<file path="config.mk">
export PLATFORM = asap7
export DESIGN_NAME = uart_program_loader
export DESIGN_NICKNAME = d
export VERILOG_FILES = /design/src/rtl/uart_program_loader.sv
export SDC_FILE = /design/constraint.sdc
export NUM_CORES = 1
export LEC_CHECK = 0
export BUFFER_PORTS_ARGS = -buffer_cell BUFx2_ASAP7_75t_R
export CAP_MARGIN = 40
export CORE_UTILIZATION = 54
export CORNER = TC
export DETAILED_ROUTE_END_ITERATION = 10
export PLACE_DENSITY = 0.76
export SLEW_MARGIN = 5
export SYNTH_ARGS = -nofsm -noshare
export SYNTH_HDL_FRONTEND = slang
export SYNTH_SLANG_ARGS = --single-unit
</file>
<file path="constraint.sdc">
# times in ps, capacitances in fF
create_clock -name CLK -period 320 [get_ports CLK]
set_input_delay 32 -clock CLK [delete_from_list [all_inputs] [get_ports CLK]]
set_output_delay 32 -clock CLK [all_outputs]
set_load 5 [all_outputs]
</file>
<file path="src/rtl/uart_program_loader.sv">
// UART program loader: receives an A5-headed word image over rx and writes it into the fetch
// instruction memory, holding the CPU in reset until done. Macro LOADER_CHECKSUM_EN adds an XOR check byte.
module uart_program_loader #(
    parameter int unsigned CLKS_PER_BIT = 434,
    parameter int unsigned ADDR_W       = 8
) (
    input  logic              CLK,
    input  logic              rst,
    input  logic              rx,
    output logic              imem_we,
    output logic [ADDR_W-1:0] imem_addr,
    output logic [15:0]       imem_wdata,
    output logic              cpu_rst,
    output logic              load_done,
    output logic              load_err
);
    localparam int unsigned CNT_W = $clog2(CLKS_PER_BIT);
    localparam logic [CNT_W-1:0] BIT_END  = CNT_W'(CLKS_PER_BIT - 1);
    localparam logic [CNT_W-1:0] HALF_END = CNT_W'(CLKS_PER_BIT / 2 - 1);
    localparam logic [7:0] HEADER = 8'hA5;

    localparam logic [1:0] R_IDLE  = 2'd0;
    localparam logic [1:0] R_START = 2'd1;
    localparam logic [1:0] R_DATA  = 2'd2;
    localparam logic [1:0] R_STOP  = 2'd3;

    localparam logic [2:0] S_IDLE    = 3'd0;
    localparam logic [2:0] S_COUNT   = 3'd1;
    localparam logic [2:0] S_DATA_HI = 3'd2;
    localparam logic [2:0] S_DATA_LO = 3'd3;
    localparam logic [2:0] S_DONE    = 3'd4;
    localparam logic [2:0] S_ERROR   = 3'd5;
`ifdef LOADER_CHECKSUM_EN
    localparam logic [2:0] S_CHECK   = 3'd6;
    localparam logic [2:0] S_END     = S_CHECK;
`else
    localparam logic [2:0] S_END     = S_DONE;
`endif

    logic             rx_s1, rx_s2, rx_s3;
    logic [1:0]       r_state, r_state_nxt;
    logic [CNT_W-1:0] r_cnt, r_cnt_nxt;
    logic [2:0]       r_bit, r_bit_nxt;
    logic [7:0]       r_shift, r_shift_nxt;
    logic             byte_valid, byte_valid_nxt;
    logic             frame_err, frame_err_nxt;

    logic [2:0]        state, state_nxt;
    logic [7:0]        n_words, n_nxt;
    logic [7:0]        wcnt, wcnt_nxt, wcnt_inc;
    logic [ADDR_W-1:0] word_addr, addr_nxt;
    logic [7:0]        hi_byte, hi_nxt;
    logic              we_nxt;
    logic [ADDR_W-1:0] waddr_nxt;
    logic [15:0]       wdata_nxt;
`ifdef LOADER_CHECKSUM_EN
    logic [7:0]        chk, chk_nxt;
`endif

    // rx synchroniser plus one extra stage for falling-edge detection
    always_ff @(posedge CLK) begin
        if (rst) begin
            rx_s1 <= 1'b1;
            rx_s2 <= 1'b1;
            rx_s3 <= 1'b1;
        end else begin
            rx_s1 <= rx;
            rx_s2 <= rx_s1;
            rx_s3 <= rx_s2;
        end
    end

    always_ff @(posedge CLK) begin
        if (rst) begin
            r_state    <= R_IDLE;
            r_cnt      <= '0;
            r_bit      <= '0;
            r_shift    <= '0;
            byte_valid <= 1'b0;
            frame_err  <= 1'b0;
        end else begin
            r_state    <= r_state_nxt;
            r_cnt      <= r_cnt_nxt;
            r_bit      <= r_bit_nxt;
            r_shift    <= r_shift_nxt;
            byte_valid <= byte_valid_nxt;
            frame_err  <= frame_err_nxt;
        end
    end

    // 8N1 receiver: start re-check at half bit, then data/stop sampled at each mid-bit
    always_comb begin
        r_state_nxt    = r_state;
        r_cnt_nxt      = r_cnt + CNT_W'(1);
        r_bit_nxt      = r_bit;
        r_shift_nxt    = r_shift;
        byte_valid_nxt = 1'b0;
        frame_err_nxt  = 1'b0;
        case (r_state)
            R_IDLE: begin
                r_cnt_nxt = '0;
                if (rx_s3 && !rx_s2) r_state_nxt = R_START;
            end
            R_START: begin
                if (r_cnt == HALF_END) begin
                    r_cnt_nxt   = '0;
                    r_bit_nxt   = '0;
                    r_state_nxt = rx_s2 ? R_IDLE : R_DATA;
                end
            end
            R_DATA: begin
                if (r_cnt == BIT_END) begin
                    r_cnt_nxt   = '0;
                    r_shift_nxt = {rx_s2, r_shift[7:1]};
                    r_bit_nxt   = r_bit + 3'd1;
                    if (r_bit == 3'd7) r_state_nxt = R_STOP;
                end
            end
            R_STOP: begin
                if (r_cnt == BIT_END) begin
                    r_state_nxt    = R_IDLE;
                    byte_valid_nxt = rx_s2;
                    frame_err_nxt  = !rx_s2;
                end
            end
            default: r_state_nxt = R_IDLE;
        endcase
    end

    assign wcnt_inc = wcnt + 8'd1;

    // loader sequencing on received bytes; a framing error wins from any state
    always_comb begin
        state_nxt = state;
        n_nxt     = n_words;
        wcnt_nxt  = wcnt;
        addr_nxt  = word_addr;
        hi_nxt    = hi_byte;
        we_nxt    = 1'b0;
        waddr_nxt = imem_addr;
        wdata_nxt = imem_wdata;
`ifdef LOADER_CHECKSUM_EN
        chk_nxt   = chk;
`endif
        if (frame_err) begin
            state_nxt = S_ERROR;
        end else if (byte_valid) begin
            case (state)
                S_IDLE, S_DONE, S_ERROR: begin
                    if (r_shift == HEADER) begin
                        state_nxt = S_COUNT;
`ifdef LOADER_CHECKSUM_EN
                        chk_nxt   = '0;
`endif
                    end
                end
                S_COUNT: begin
                    n_nxt     = r_shift;
                    wcnt_nxt  = '0;
                    addr_nxt  = '0;
                    state_nxt = (r_shift == 8'd0) ? S_END : S_DATA_HI;
                end
                S_DATA_HI: begin
                    hi_nxt    = r_shift;
                    state_nxt = S_DATA_LO;
`ifdef LOADER_CHECKSUM_EN
                    chk_nxt   = chk ^ r_shift;
`endif
                end
                S_DATA_LO: begin
                    we_nxt    = 1'b1;
                    waddr_nxt = word_addr;
                    wdata_nxt = {hi_byte, r_shift};
                    addr_nxt  = word_addr + ADDR_W'(1);
                    wcnt_nxt  = wcnt_inc;
                    state_nxt = (wcnt_inc == n_words) ? S_END : S_DATA_HI;
`ifdef LOADER_CHECKSUM_EN
                    chk_nxt   = chk ^ r_shift;
`endif
                end
`ifdef LOADER_CHECKSUM_EN
                S_CHECK: state_nxt = (r_shift == chk) ? S_DONE : S_ERROR;
`endif
                default: state_nxt = S_IDLE;
            endcase
        end
    end

    always_ff @(posedge CLK) begin
        if (rst) begin
            state      <= S_IDLE;
            n_words    <= '0;
            wcnt       <= '0;
            word_addr  <= '0;
            hi_byte    <= '0;
            imem_we    <= 1'b0;
            imem_addr  <= '0;
            imem_wdata <= '0;
            cpu_rst    <= 1'b1;
            load_done  <= 1'b0;
            load_err   <= 1'b0;
        end else begin
            state      <= state_nxt;
            n_words    <= n_nxt;
            wcnt       <= wcnt_nxt;
            word_addr  <= addr_nxt;
            hi_byte    <= hi_nxt;
            imem_we    <= we_nxt;
            imem_addr  <= waddr_nxt;
            imem_wdata <= wdata_nxt;
            cpu_rst    <= (state_nxt != S_DONE);
            load_done  <= (state_nxt == S_DONE);
            load_err   <= (state_nxt == S_ERROR);
        end
    end

`ifdef LOADER_CHECKSUM_EN
    always_ff @(posedge CLK) begin
        if (rst) chk <= '0;
        else     chk <= chk_nxt;
    end
`endif

endmodule
</file>
==> results.yml, run 1 <==
clock_network:
  clk_pin_slew_worst_paths_ps: 43
  clock_latency_ps: 68
  post-cts-setup-buffer-count: 0
  numClockSinks: 90
  ctsResizeCount: 0
  htree_levels: 3
  cts_tree: "done"
  root_buffer: "BUFx2"
  cts_inserted_buffers: 9
  ctsLongestPathBuffers: 2
detailed_routing:
  wire_per_inst_um: 1.687
  drtAntennaViolNets: 0
  avgViaCountPerCell: 6.916
  dr.first_iter.drc_count: 99
  dr_total_vias: 3935
  drc_errors: 0
  firstDrtPassIters: 4
  wl_um: 960
synthesis:
  syn_inst: 449
  ys_ff_latch: 90
  synth-async-reset-ratio_pct: 0
  synthFlopType: "DFFHQNx1"
  syn_nets: 452
  synth-warning-count: 1
  synth_cell_types: 33
  syn_area_um2: 59.59
  avgSynthCellArea_um2: 0.1327
  ys_seq_area_share_pct: 44.04
pwr:
  seq_power_share_pct: 55.3
  switching_share_pct: 19.98
  p_clk_share_pct: 43.1
  p_per_area_mw_per_mm2: 8995
  vdd.ir_drop.worst_mv: 3.925
  p_leak_nw: 68.07
  cell_internal_pwr_mw: 0.4790
  p_sw_mw: 0.1196
  comb_power_share_pct: 1.6
critical_path:
  worst_path_max_delay_cell: "DFFHQNx1"
  cp-start-kind: "flip-flop"
  crit_path_end_kind: "flip-flop"
  critPathMaxStageDelay_ps: 80
  timing.rr.end: "wcnt[3]"
  crit_required_ps: 375
  cp_max_fo: 14
  cp_cell_sequence: "OR4x1, BUFx3, OR3x1, INVx2, AND3x1, AO21x1"
  rrSetupSlack_ps: 16
  worst_ep_arrival_time_ps: 359
  worstSetupPathType: "reg2reg"
  regToRegStartpoint: "state[0]"
  r2r_cells: 6
layout:
  layout.area.seq_um2: 26.24
  syn_to_final_growth_pct: 11.70
  layout-drive-gt1-share_pct: 35.70
  nets: 491
  final_core_util_pct: 61.92
  fillers: 546
  stdcell_count: 569
  diodes: 0
  multi_input_area_um2: 28.80
die:
  dieArea_um2: 156.4
  coreArea_um2: 107.5
  die_w_um: 12.50
  ios: 31
  initial_core_util_pct: 55.44
  fp.dieH_um: 12.50
  row_count: 38
worst_hold_path:
  hold_path_class: "in2reg"
  min_path_cells: 3
  min_from: "rst"
  min_to: "r_bit[0]"
timing:
  setup_viol: 0
  report.final.slew_viol_count: 0
  fmax_ghz: 3.289
  fin_crit_sh_pct: 95.00
  finalHoldViolations: 0
  rsz0062_at_grt: "false"
  fin_crit_ps: 304.0
  fin_skew_ps: 7.488
  worst_pin_slew_ps: 128.7
  tns_ps: 0
  slew_headroom_pct: 59.80
placement:
  placed_cells: 550
  port_buffers: 30
  dpl.hpwl_um: 704.8
  gp_congestion: 0.5271
global_route:
  grt_pass1_wl_mm: 1.583
  grt_pass1_vias: 3610
  grt_max_degree: 31
  overflow: 0
  grtUsageTotal_pct: 7.850
job:
  maxCapViolations: 0
status:
  status: "complete, no violations"
[worst max-delay path: cells and delay by family (launching register included)]
family / cells / cell delay [ps]
AND/OR/NAND/NOR: 3 / 129
flip-flops: 1 / 80
buffers and inverters: 2 / 62
AO/OA/AOI/OAI: 1 / 16
[worst max-delay path by stage]
stage,cells after the start,start,slack (ps),end
finish,6,state[0],16,wcnt[3]
detailed placement,6,wcnt[1],20,cpu_rst
floorplan,6,frame_err,10,word_addr[7]
global route,6,state[0],7,wcnt[3]
global placement,6,wcnt[1],24,cpu_rst
CTS,6,wcnt[1],16,cpu_rst
[timing repair]
action,4_1_cts,5_1_grt
hold buffers,3,0
hold endpoints to repair,6,0
endpoints found under the setup margin,0,0
[logic make-up after synthesis]
family | after synthesis | synth area share (%)
AO/OA/AOI/OAI | 98 | 19.50
AND/OR/NAND/NOR | 159 | 24.76
flip-flops | 90 | 44.04
XOR/XNOR | 15 | 4.062
buffers and inverters | 87 | 7.634
[synthesized netlist by cell type, types with 2 or more instances]
| cell | instances | share of area (%) |
|---|---|---|
| OR4x1 | 8 | 1.4 |
| OA31x2 | 3 | 1.1 |
| AND5x1 | 3 | 0.59 |
| DFFHQNx1 | 90 | 44 |
| OR3x1 | 24 | 3.5 |
| NAND3x1 | 3 | 0.81 |
| INVx1 | 64 | 4.7 |
| OR2x2 | 14 | 2.1 |
| BUFx2 | 20 | 2.4 |
| AND4x1 | 9 | 1.5 |
| NAND2x1 | 51 | 7.5 |
| AND3x1 | 20 | 2.9 |
| OR5x1 | 3 | 0.59 |
| AO21x1 | 14 | 2.1 |
| AND2x2 | 15 | 2.2 |
| AOI211x1 | 3 | 0.88 |
| XNOR2x2 | 9 | 2.4 |
| OA211x2 | 51 | 10 |
| AO32x1 | 2 | 0.39 |
| NOR2x1 | 8 | 1.2 |
| OAI21x1 | 8 | 1.6 |
| XOR2x2 | 5 | 1.3 |
| AOI21x1 | 4 | 0.78 |
| OA21x2 | 9 | 1.5 |
[power groups by stage]
| stage | combinational (mW) | sequential, mW | clock [mW] |
|---|---|---|---|
| 2_1_floorplan | 0.00784 | 0.346 | 0 |
| 3_3_place_gp | 0.00870 | 0.347 | 0 |
| 3_5_place_dp | 0.00883 | 0.347 | 0 |
| 4_1_cts | 0.00945 | 0.331 | 0.259 |
| 5_1_grt | 0.00994 | 0.331 | 0.271 |
| 6_report | 0.00945 | 0.331 | 0.258 |
[metrics by stage]
| step | setup WS [ps] | cell area (um2) | hold slack [ps] | power, mW |
|---|---|---|---|---|
| global placement | 23.70 | 63.90 | 46.55 | 0.3553 |
| CTS | 16.04 | 66.56 | 7.226 | 0.5998 |
| floorplan | 9.881 | 59.59 | 42.12 | 0.3543 |
| detailed placement | 19.51 | 63.90 | 47.24 | 0.3554 |
| global route | 6.749 | 66.56 | 5.629 | 0.6121 |
| finish | 15.99 | 66.56 | 8.405 | 0.5987 |
[layout by cell type, fill, tap and decap left out, drive strengths merged, types with 4 or more instances in the layout]
| master | Yosys | routed |
|---|---|---|
| XOR2 | 5 | 5 |
| INV | 65 | 65 |
| OR3 | 24 | 24 |
| AND2 | 15 | 15 |
| AO21 | 14 | 14 |
| OAI21 | 8 | 8 |
| OA211 | 51 | 51 |
| OA21 | 9 | 9 |
| AND4 | 9 | 9 |
| NAND3 | 4 | 4 |
| XNOR2 | 10 | 10 |
| DFFHQN | 90 | 90 |
| BUF | 22 | 66 |
| OR2 | 14 | 14 |
| AND3 | 20 | 20 |
| NAND2 | 51 | 51 |
| NOR2 | 8 | 8 |
| OR4 | 8 | 8 |
| AOI21 | 4 | 4 |
[layer usage]
metal,track usage [%],up-vias,routed length [um],part of all wire (%)
M5,3.285,0,32,3.3
M7,0,-,0,0
M1,-,1602,-,-
M4,1.589,31,68,7.1
M3,15.22,189,465,48
M6,0,0,0,0
M2,18.40,2113,393,41
[cell type report]
type / instances / area share, %
tap: 76 / 3.330
sequential: 90 / 39.43
timing repair buffer: 50 / 6.024
clock buffer: 16 / 3.658
multi-input combinational: 272 / 43.26
inverter: 65 / 4.294
[flip-flops by register name, summed over array words and instances (netlist names)]
name and flops:
imem_wdata 16, word_addr 8, r_cnt 9, hi_byte 8, byte_valid 1, rx_s3 1, load_done 1, frame_err 1
rx_s2 1, load_err 1, state 3, imem_addr 8, rx_s1 1, r_bit 3, r_state 2, cpu_rst 1
imem_we 1, n_words 8, wcnt 8, r_shift 8
No activity file was read; power rests on OpenSTA's default activity.
==> inputs of run 2 (changes only) <==
PLACE_DENSITY = 0.79   (was 0.76)
==> results.yml, run 2 (synthesized netlist as in run 1, its figures left out) <==
status:
  status: "complete, no violations"
layout:
  reg_top3: "imem_wdata x16, r_cnt x9"
  largest_reg_flops: 16
  stdcell_count: 569
  diodes: 0
  regMostFlops: "imem_wdata"
  layout-drive-gt1-share_pct: 35.70
  nets: 492
  final_cell_mix: "DFFHQNx1, INVx1, NAND2x1, OA211x2, BUFx2"
  layout_commonest_cell: "DFFHQNx1"
  design_area_um2: 65.55
  syn_to_final_growth_pct: 10.01
die:
  coreArea_um2: 107.5
  row_count: 38
  initial_core_util_pct: 55.44
  ios: 31
  dieArea_um2: 156.4
  fp.dieH_um: 12.50
  die_w_um: 12.50
placement:
  placed_cells: 551
  gp_congestion: 0.5512
  place_ws_ps: 29.61
  port_buffers: 30
  dpl.hpwl_um: 704.7
  placed_cell_area_um2: 63.93
clock_network:
  cts_inserted_buffers: 9
  clk_pin_slew_worst_paths_ps: 45
  ctsLongestPathBuffers: 2
  ctsResizeCount: 0
  htree_levels: 3
  numClockSinks: 90
  root_buffer: "BUFx2"
  clock_latency_ps: 69
  post-cts-setup-buffer-count: 0
  cts_tree: "done"
global_route:
  grt_max_degree: 34
  grt_pass1_vias: 3722
  grtUsageTotal_pct: 7.966
  overflow: 0
  grt_pass1_wl_mm: 1.617
timing:
  rsz0062_at_grt: "false"
  slew_headroom_pct: 68.01
  fin_crit_sh_pct: 92.84
  fin_crit_ps: 297.1
  fmax_ghz: 3.366
  tns_ps: 0
  setup_viol: 0
  report.final.slew_viol_count: 0
  worst_pin_slew_ps: 102.4
  fin_skew_ps: 6.687
  finalHoldViolations: 0
  finalWorstSetupSlack_ps: 22.93
critical_path:
  timing.rr.end: "load_err"
  rrSetupSlack_ps: 23
  regToRegStartpoint: "wcnt[3]"
  worst_ep_arrival_time_ps: 350
  cp-start-kind: "flip-flop"
  crit_required_ps: 373
  worstSetupPathType: "reg2reg"
  cp_max_fo: 4
  crit_path_end_kind: "flip-flop"
  r2r_cells: 7
worst_hold_path:
  min_path_cells: 3
  min_to: "r_bit[0]"
  hold_path_class: "in2reg"
  min_from: "rst"
pwr:
  p_leak_nw: 66.34
  total_power_mw: 0.5145
  vdd.ir_drop.worst_mv: 3.040
  p_per_area_mw_per_mm2: 7849
detailed_routing:
  m2_length_um: 383
  wl_m4_um: 70
  firstDrtPassIters: 4
  dr.first_iter.drc_count: 159
  wl_um: 967
  avgViaCountPerCell: 6.970
  drc_errors: 0
  dr_wl_m3_um: 481
  wire_per_inst_um: 1.699
  drtAntennaViolNets: 0
  dr_total_vias: 3966
job:
  maxCapViolations: 0
[run 2: cell types whose count changed in the layout (fill, tap and decap cells not counted)]
cell	previous run	this run
BUFx2	44	42
BUFx24	3	0
BUFx3	15	17
BUFx6f	2	1
INVx3	0	1
INVx6	0	3
[run 2: metrics by stage]
stage	hold slack [ps]	util, %
global placement	46.25	59.48
floorplan	42.12	-
global route	2.375	60.99
finish	8.253	60.99
CTS	3.390	60.99
detailed placement	46.46	59.48
[run 2: timing repair]
action | CTS | global route
endpoints found under the setup margin | 0 | 0
hold endpoints to repair | 6 | 0
hold buffers | 3 | 0
[run 2: worst max-delay path, stage by stage, from the launching register on]
cell and delay (ps):
DFFHQNx1 61, BUFx3 26, OR4x1 52, XNOR2x2 34
OA31x2 31, AND4x1 40, NAND3x2 18, AOI221x1 18
[run 2: per-layer routing]
layer  share of wire (%)  track usage [%]  vias to the layer above
M1                     -                -                     1604
M2                    40            17.76                     2139
M3                    50            16.06                      189
M4                   7.2            1.901                       34
M5                   3.2            3.231                        0
M6                     0                0                        0
M7                     0                0                        -
[run 2: area by class of cell]
class	count	area, um2
fill	555	41.93
timing repair buffer	51	4.039
clock inverter	4	0.4228
inverter	65	2.858
multi-input combinational	272	28.80
tap	76	2.216
sequential	90	26.24
clock buffer	11	0.9769
[run 2: power breakdown]
part	switching [mW]	leakage (nW)	internal, mW
combinational	0.00614	45.1	0.00338
clock	0.119	1.59	0.0552
sequential	0.000890	19.7	0.330
[run 2: worst max-delay path by stage]
stage | startpoint | end | slack, ps | depth (start not counted)
final | wcnt[3] | load_err | 23 | 7
after global routing | r_cnt[0] | r_cnt[8] | 16 | 6
after CTS | wcnt[3] | load_err | 24 | 7
after detailed placement | state[0] | word_addr[6] | 30 | 6
after global placement | state[0] | word_addr[6] | 31 | 6
after floorplan | frame_err | word_addr[7] | 10 | 6
==> inputs of run 3 (changes only) <==
BUFFER_PORTS_ARGS = default   (was -buffer_cell BUFx2_ASAP7_75t_R)
CORE_UTILIZATION = 57   (was 54)
DONT_BUFFER_PORTS = 1   (was default)
PLACE_DENSITY = 0.8   (was 0.79)
==> results.yml, run 3 (synthesized netlist as in run 1, its figures left out) <==
timing:
  tns_ps: 0
  fin_crit_ps: 297.9
  worst_pin_slew_ps: 103.1
  rsz0062_at_grt: "false"
  slew_headroom_pct: 67.77
  finalHoldViolations: 0
  fin_skew_ps: 7.629
  report.final.slew_viol_count: 0
  fmax_ghz: 3.357
  fin_crit_sh_pct: 93.09
  setup_viol: 0
  finalWorstSetupSlack_ps: 22.11
placement:
  gp_congestion: 0.5363
  port_buffers: 0
  dpl.hpwl_um: 673.6
  place_ws_ps: 28.57
  placed_cells: 518
pwr:
  total_power_mw: 0.5554
  p_leak_nw: 63.70
  vdd.ir_drop.worst_mv: 2.798
  p_per_area_mw_per_mm2: 8620
layout:
  regMostFlops: "imem_wdata"
  final_core_util_pct: 63.53
  largest_reg_flops: 16
  stdcell_count: 540
  nets: 464
  diodes: 0
  layout_commonest_cell: "DFFHQNx1"
  layout-drive-gt1-share_pct: 31.97
  final_cell_mix: "DFFHQNx1, INVx1, NAND2x1, OA211x2, OR3x1"
  reg_top3: "imem_wdata x16, r_cnt x9"
  syn_to_final_growth_pct: 8.124
critical_path:
  crit_end: "cpu_rst"
  critical-path-top-delay-family: "compound AO/OA/AOI/OAI gates"
  worst_path_max_delay_cell: "DFFHQNx1"
  worst-path-stages: 7
  path_buf_inv: 1
  rrSetupSlack_ps: 22
  critPathMaxStageDelay_ps: 62
  cp-startpoint: "wcnt[3]"
  crit_path_end_kind: "flip-flop"
  cp_cell_sequence: "BUFx3, OR4x1, XNOR2x2, OA31x2, NAND3x1, OA31x2, AO211x2"
  r2r_cells: 7
  worstSetupPathType: "reg2reg"
  crit_required_ps: 377
  worst_ep_arrival_time_ps: 355
  regToRegStartpoint: "wcnt[3]"
  cp-start-kind: "flip-flop"
  timing.rr.end: "cpu_rst"
  cp_max_fo: 4
  cp_common_cell: "OA31x2"
worst_hold_path:
  hold_path_class: "in2reg"
  min_from: "rst"
  min_path_cells: 3
clock_network:
  root_buffer: "BUFx2"
  cts_inserted_buffers: 9
  ctsLongestPathBuffers: 2
  ctsResizeCount: 0
  numClockSinks: 90
  cts_tree: "done"
  clock_latency_ps: 69
  htree_levels: 3
  clk_pin_slew_worst_paths_ps: 48
global_route:
  grtUsageTotal_pct: 8.078
  grt_max_degree: 46
  overflow: 0
  grt_pass1_wl_mm: 1.613
  grt_pass1_vias: 3592
detailed_routing:
  wire_per_inst_um: 1.754
  avgViaCountPerCell: 6.969
  dr.first_iter.drc_count: 117
  dr_total_vias: 3763
  firstDrtPassIters: 3
  drtAntennaViolNets: 0
  drc_errors: 0
  wl_um: 947
die:
  row_count: 37
  initial_core_util_pct: 58.75
  die_w_um: 12.22
  fp.dieH_um: 12.22
  coreArea_um2: 101.4
  ios: 31
  dieArea_um2: 149.4
status:
  status: "complete, no violations"
job:
  maxCapViolations: 0
==> run 3: cell types whose count changed in the layout (fill, tap and decap cells not counted), sizes merged <==
cell     delta
BUF        -27
CKINVDC     +2
INV         -2
==> run 3: worst min-delay path by stage <==
stage | end | slack [ps]
after floorplan | rx_s1 | 42
after global placement | r_state[1] | 31
after detailed placement | r_bit[0] | 32
after CTS | r_state[1] | 7
after global routing | r_state[1] | 5
final | r_state[1] | 8
==> run 3: cell type report <==
cell class,instances,area (um2)
Clock buffer,12,1.502
Clock inverter,4,0.8311
Fill cell,500,36.99
Inverter,65,2.858
Multi-Input combinational cell,272,28.80
Sequential cell,90,26.24
Tap cell,74,2.158
Timing Repair Buffer,23,2.041
==> run 3: worst reg2reg max path, delay by kind of cell (launching register included) <==
family	cells	stage delay, ps
flip-flops	1	62
AO/OA/AOI/OAI	3	96
XOR/XNOR	1	32
buffers and inverters	1	26
AND/OR/NAND/NOR	2	70
==> run 3: through the flow <==
step | hold slack, ps | cell area, um2
final | 7.809 | 64.43
after global routing | 4.697 | 64.43
after floorplan | 42.12 | 59.59
after CTS | 6.863 | 64.43
after global placement | 31.34 | 61.66
after detailed placement | 31.79 | 61.66
==> run 3: what timing repair did <==
action	4_1_cts	5_1_grt
hold endpoints to repair	27	0
hold buffers	6	0
setup endpoints to repair	0	0
setup buffers	0	0
==> run 3: where the power goes <==
part	switching [mW]	total [mW]	internal (mW)
logic	0.00599	0.00918	0.00315
clock network	0.121	0.215	0.0938
registers	0.000869	0.331	0.330
total	0.128	0.555	0.427
==> run 3: layer usage <==
layer / track usage (%) / part of all wire [%] / wire length (um)
M7: 0 / 0 / 0
M6: 0 / 0 / 0
M5: 1.548 / 2.2 / 21
M4: 2.860 / 8.6 / 81
M3: 16.84 / 51 / 486
M2: 17.98 / 38 / 357
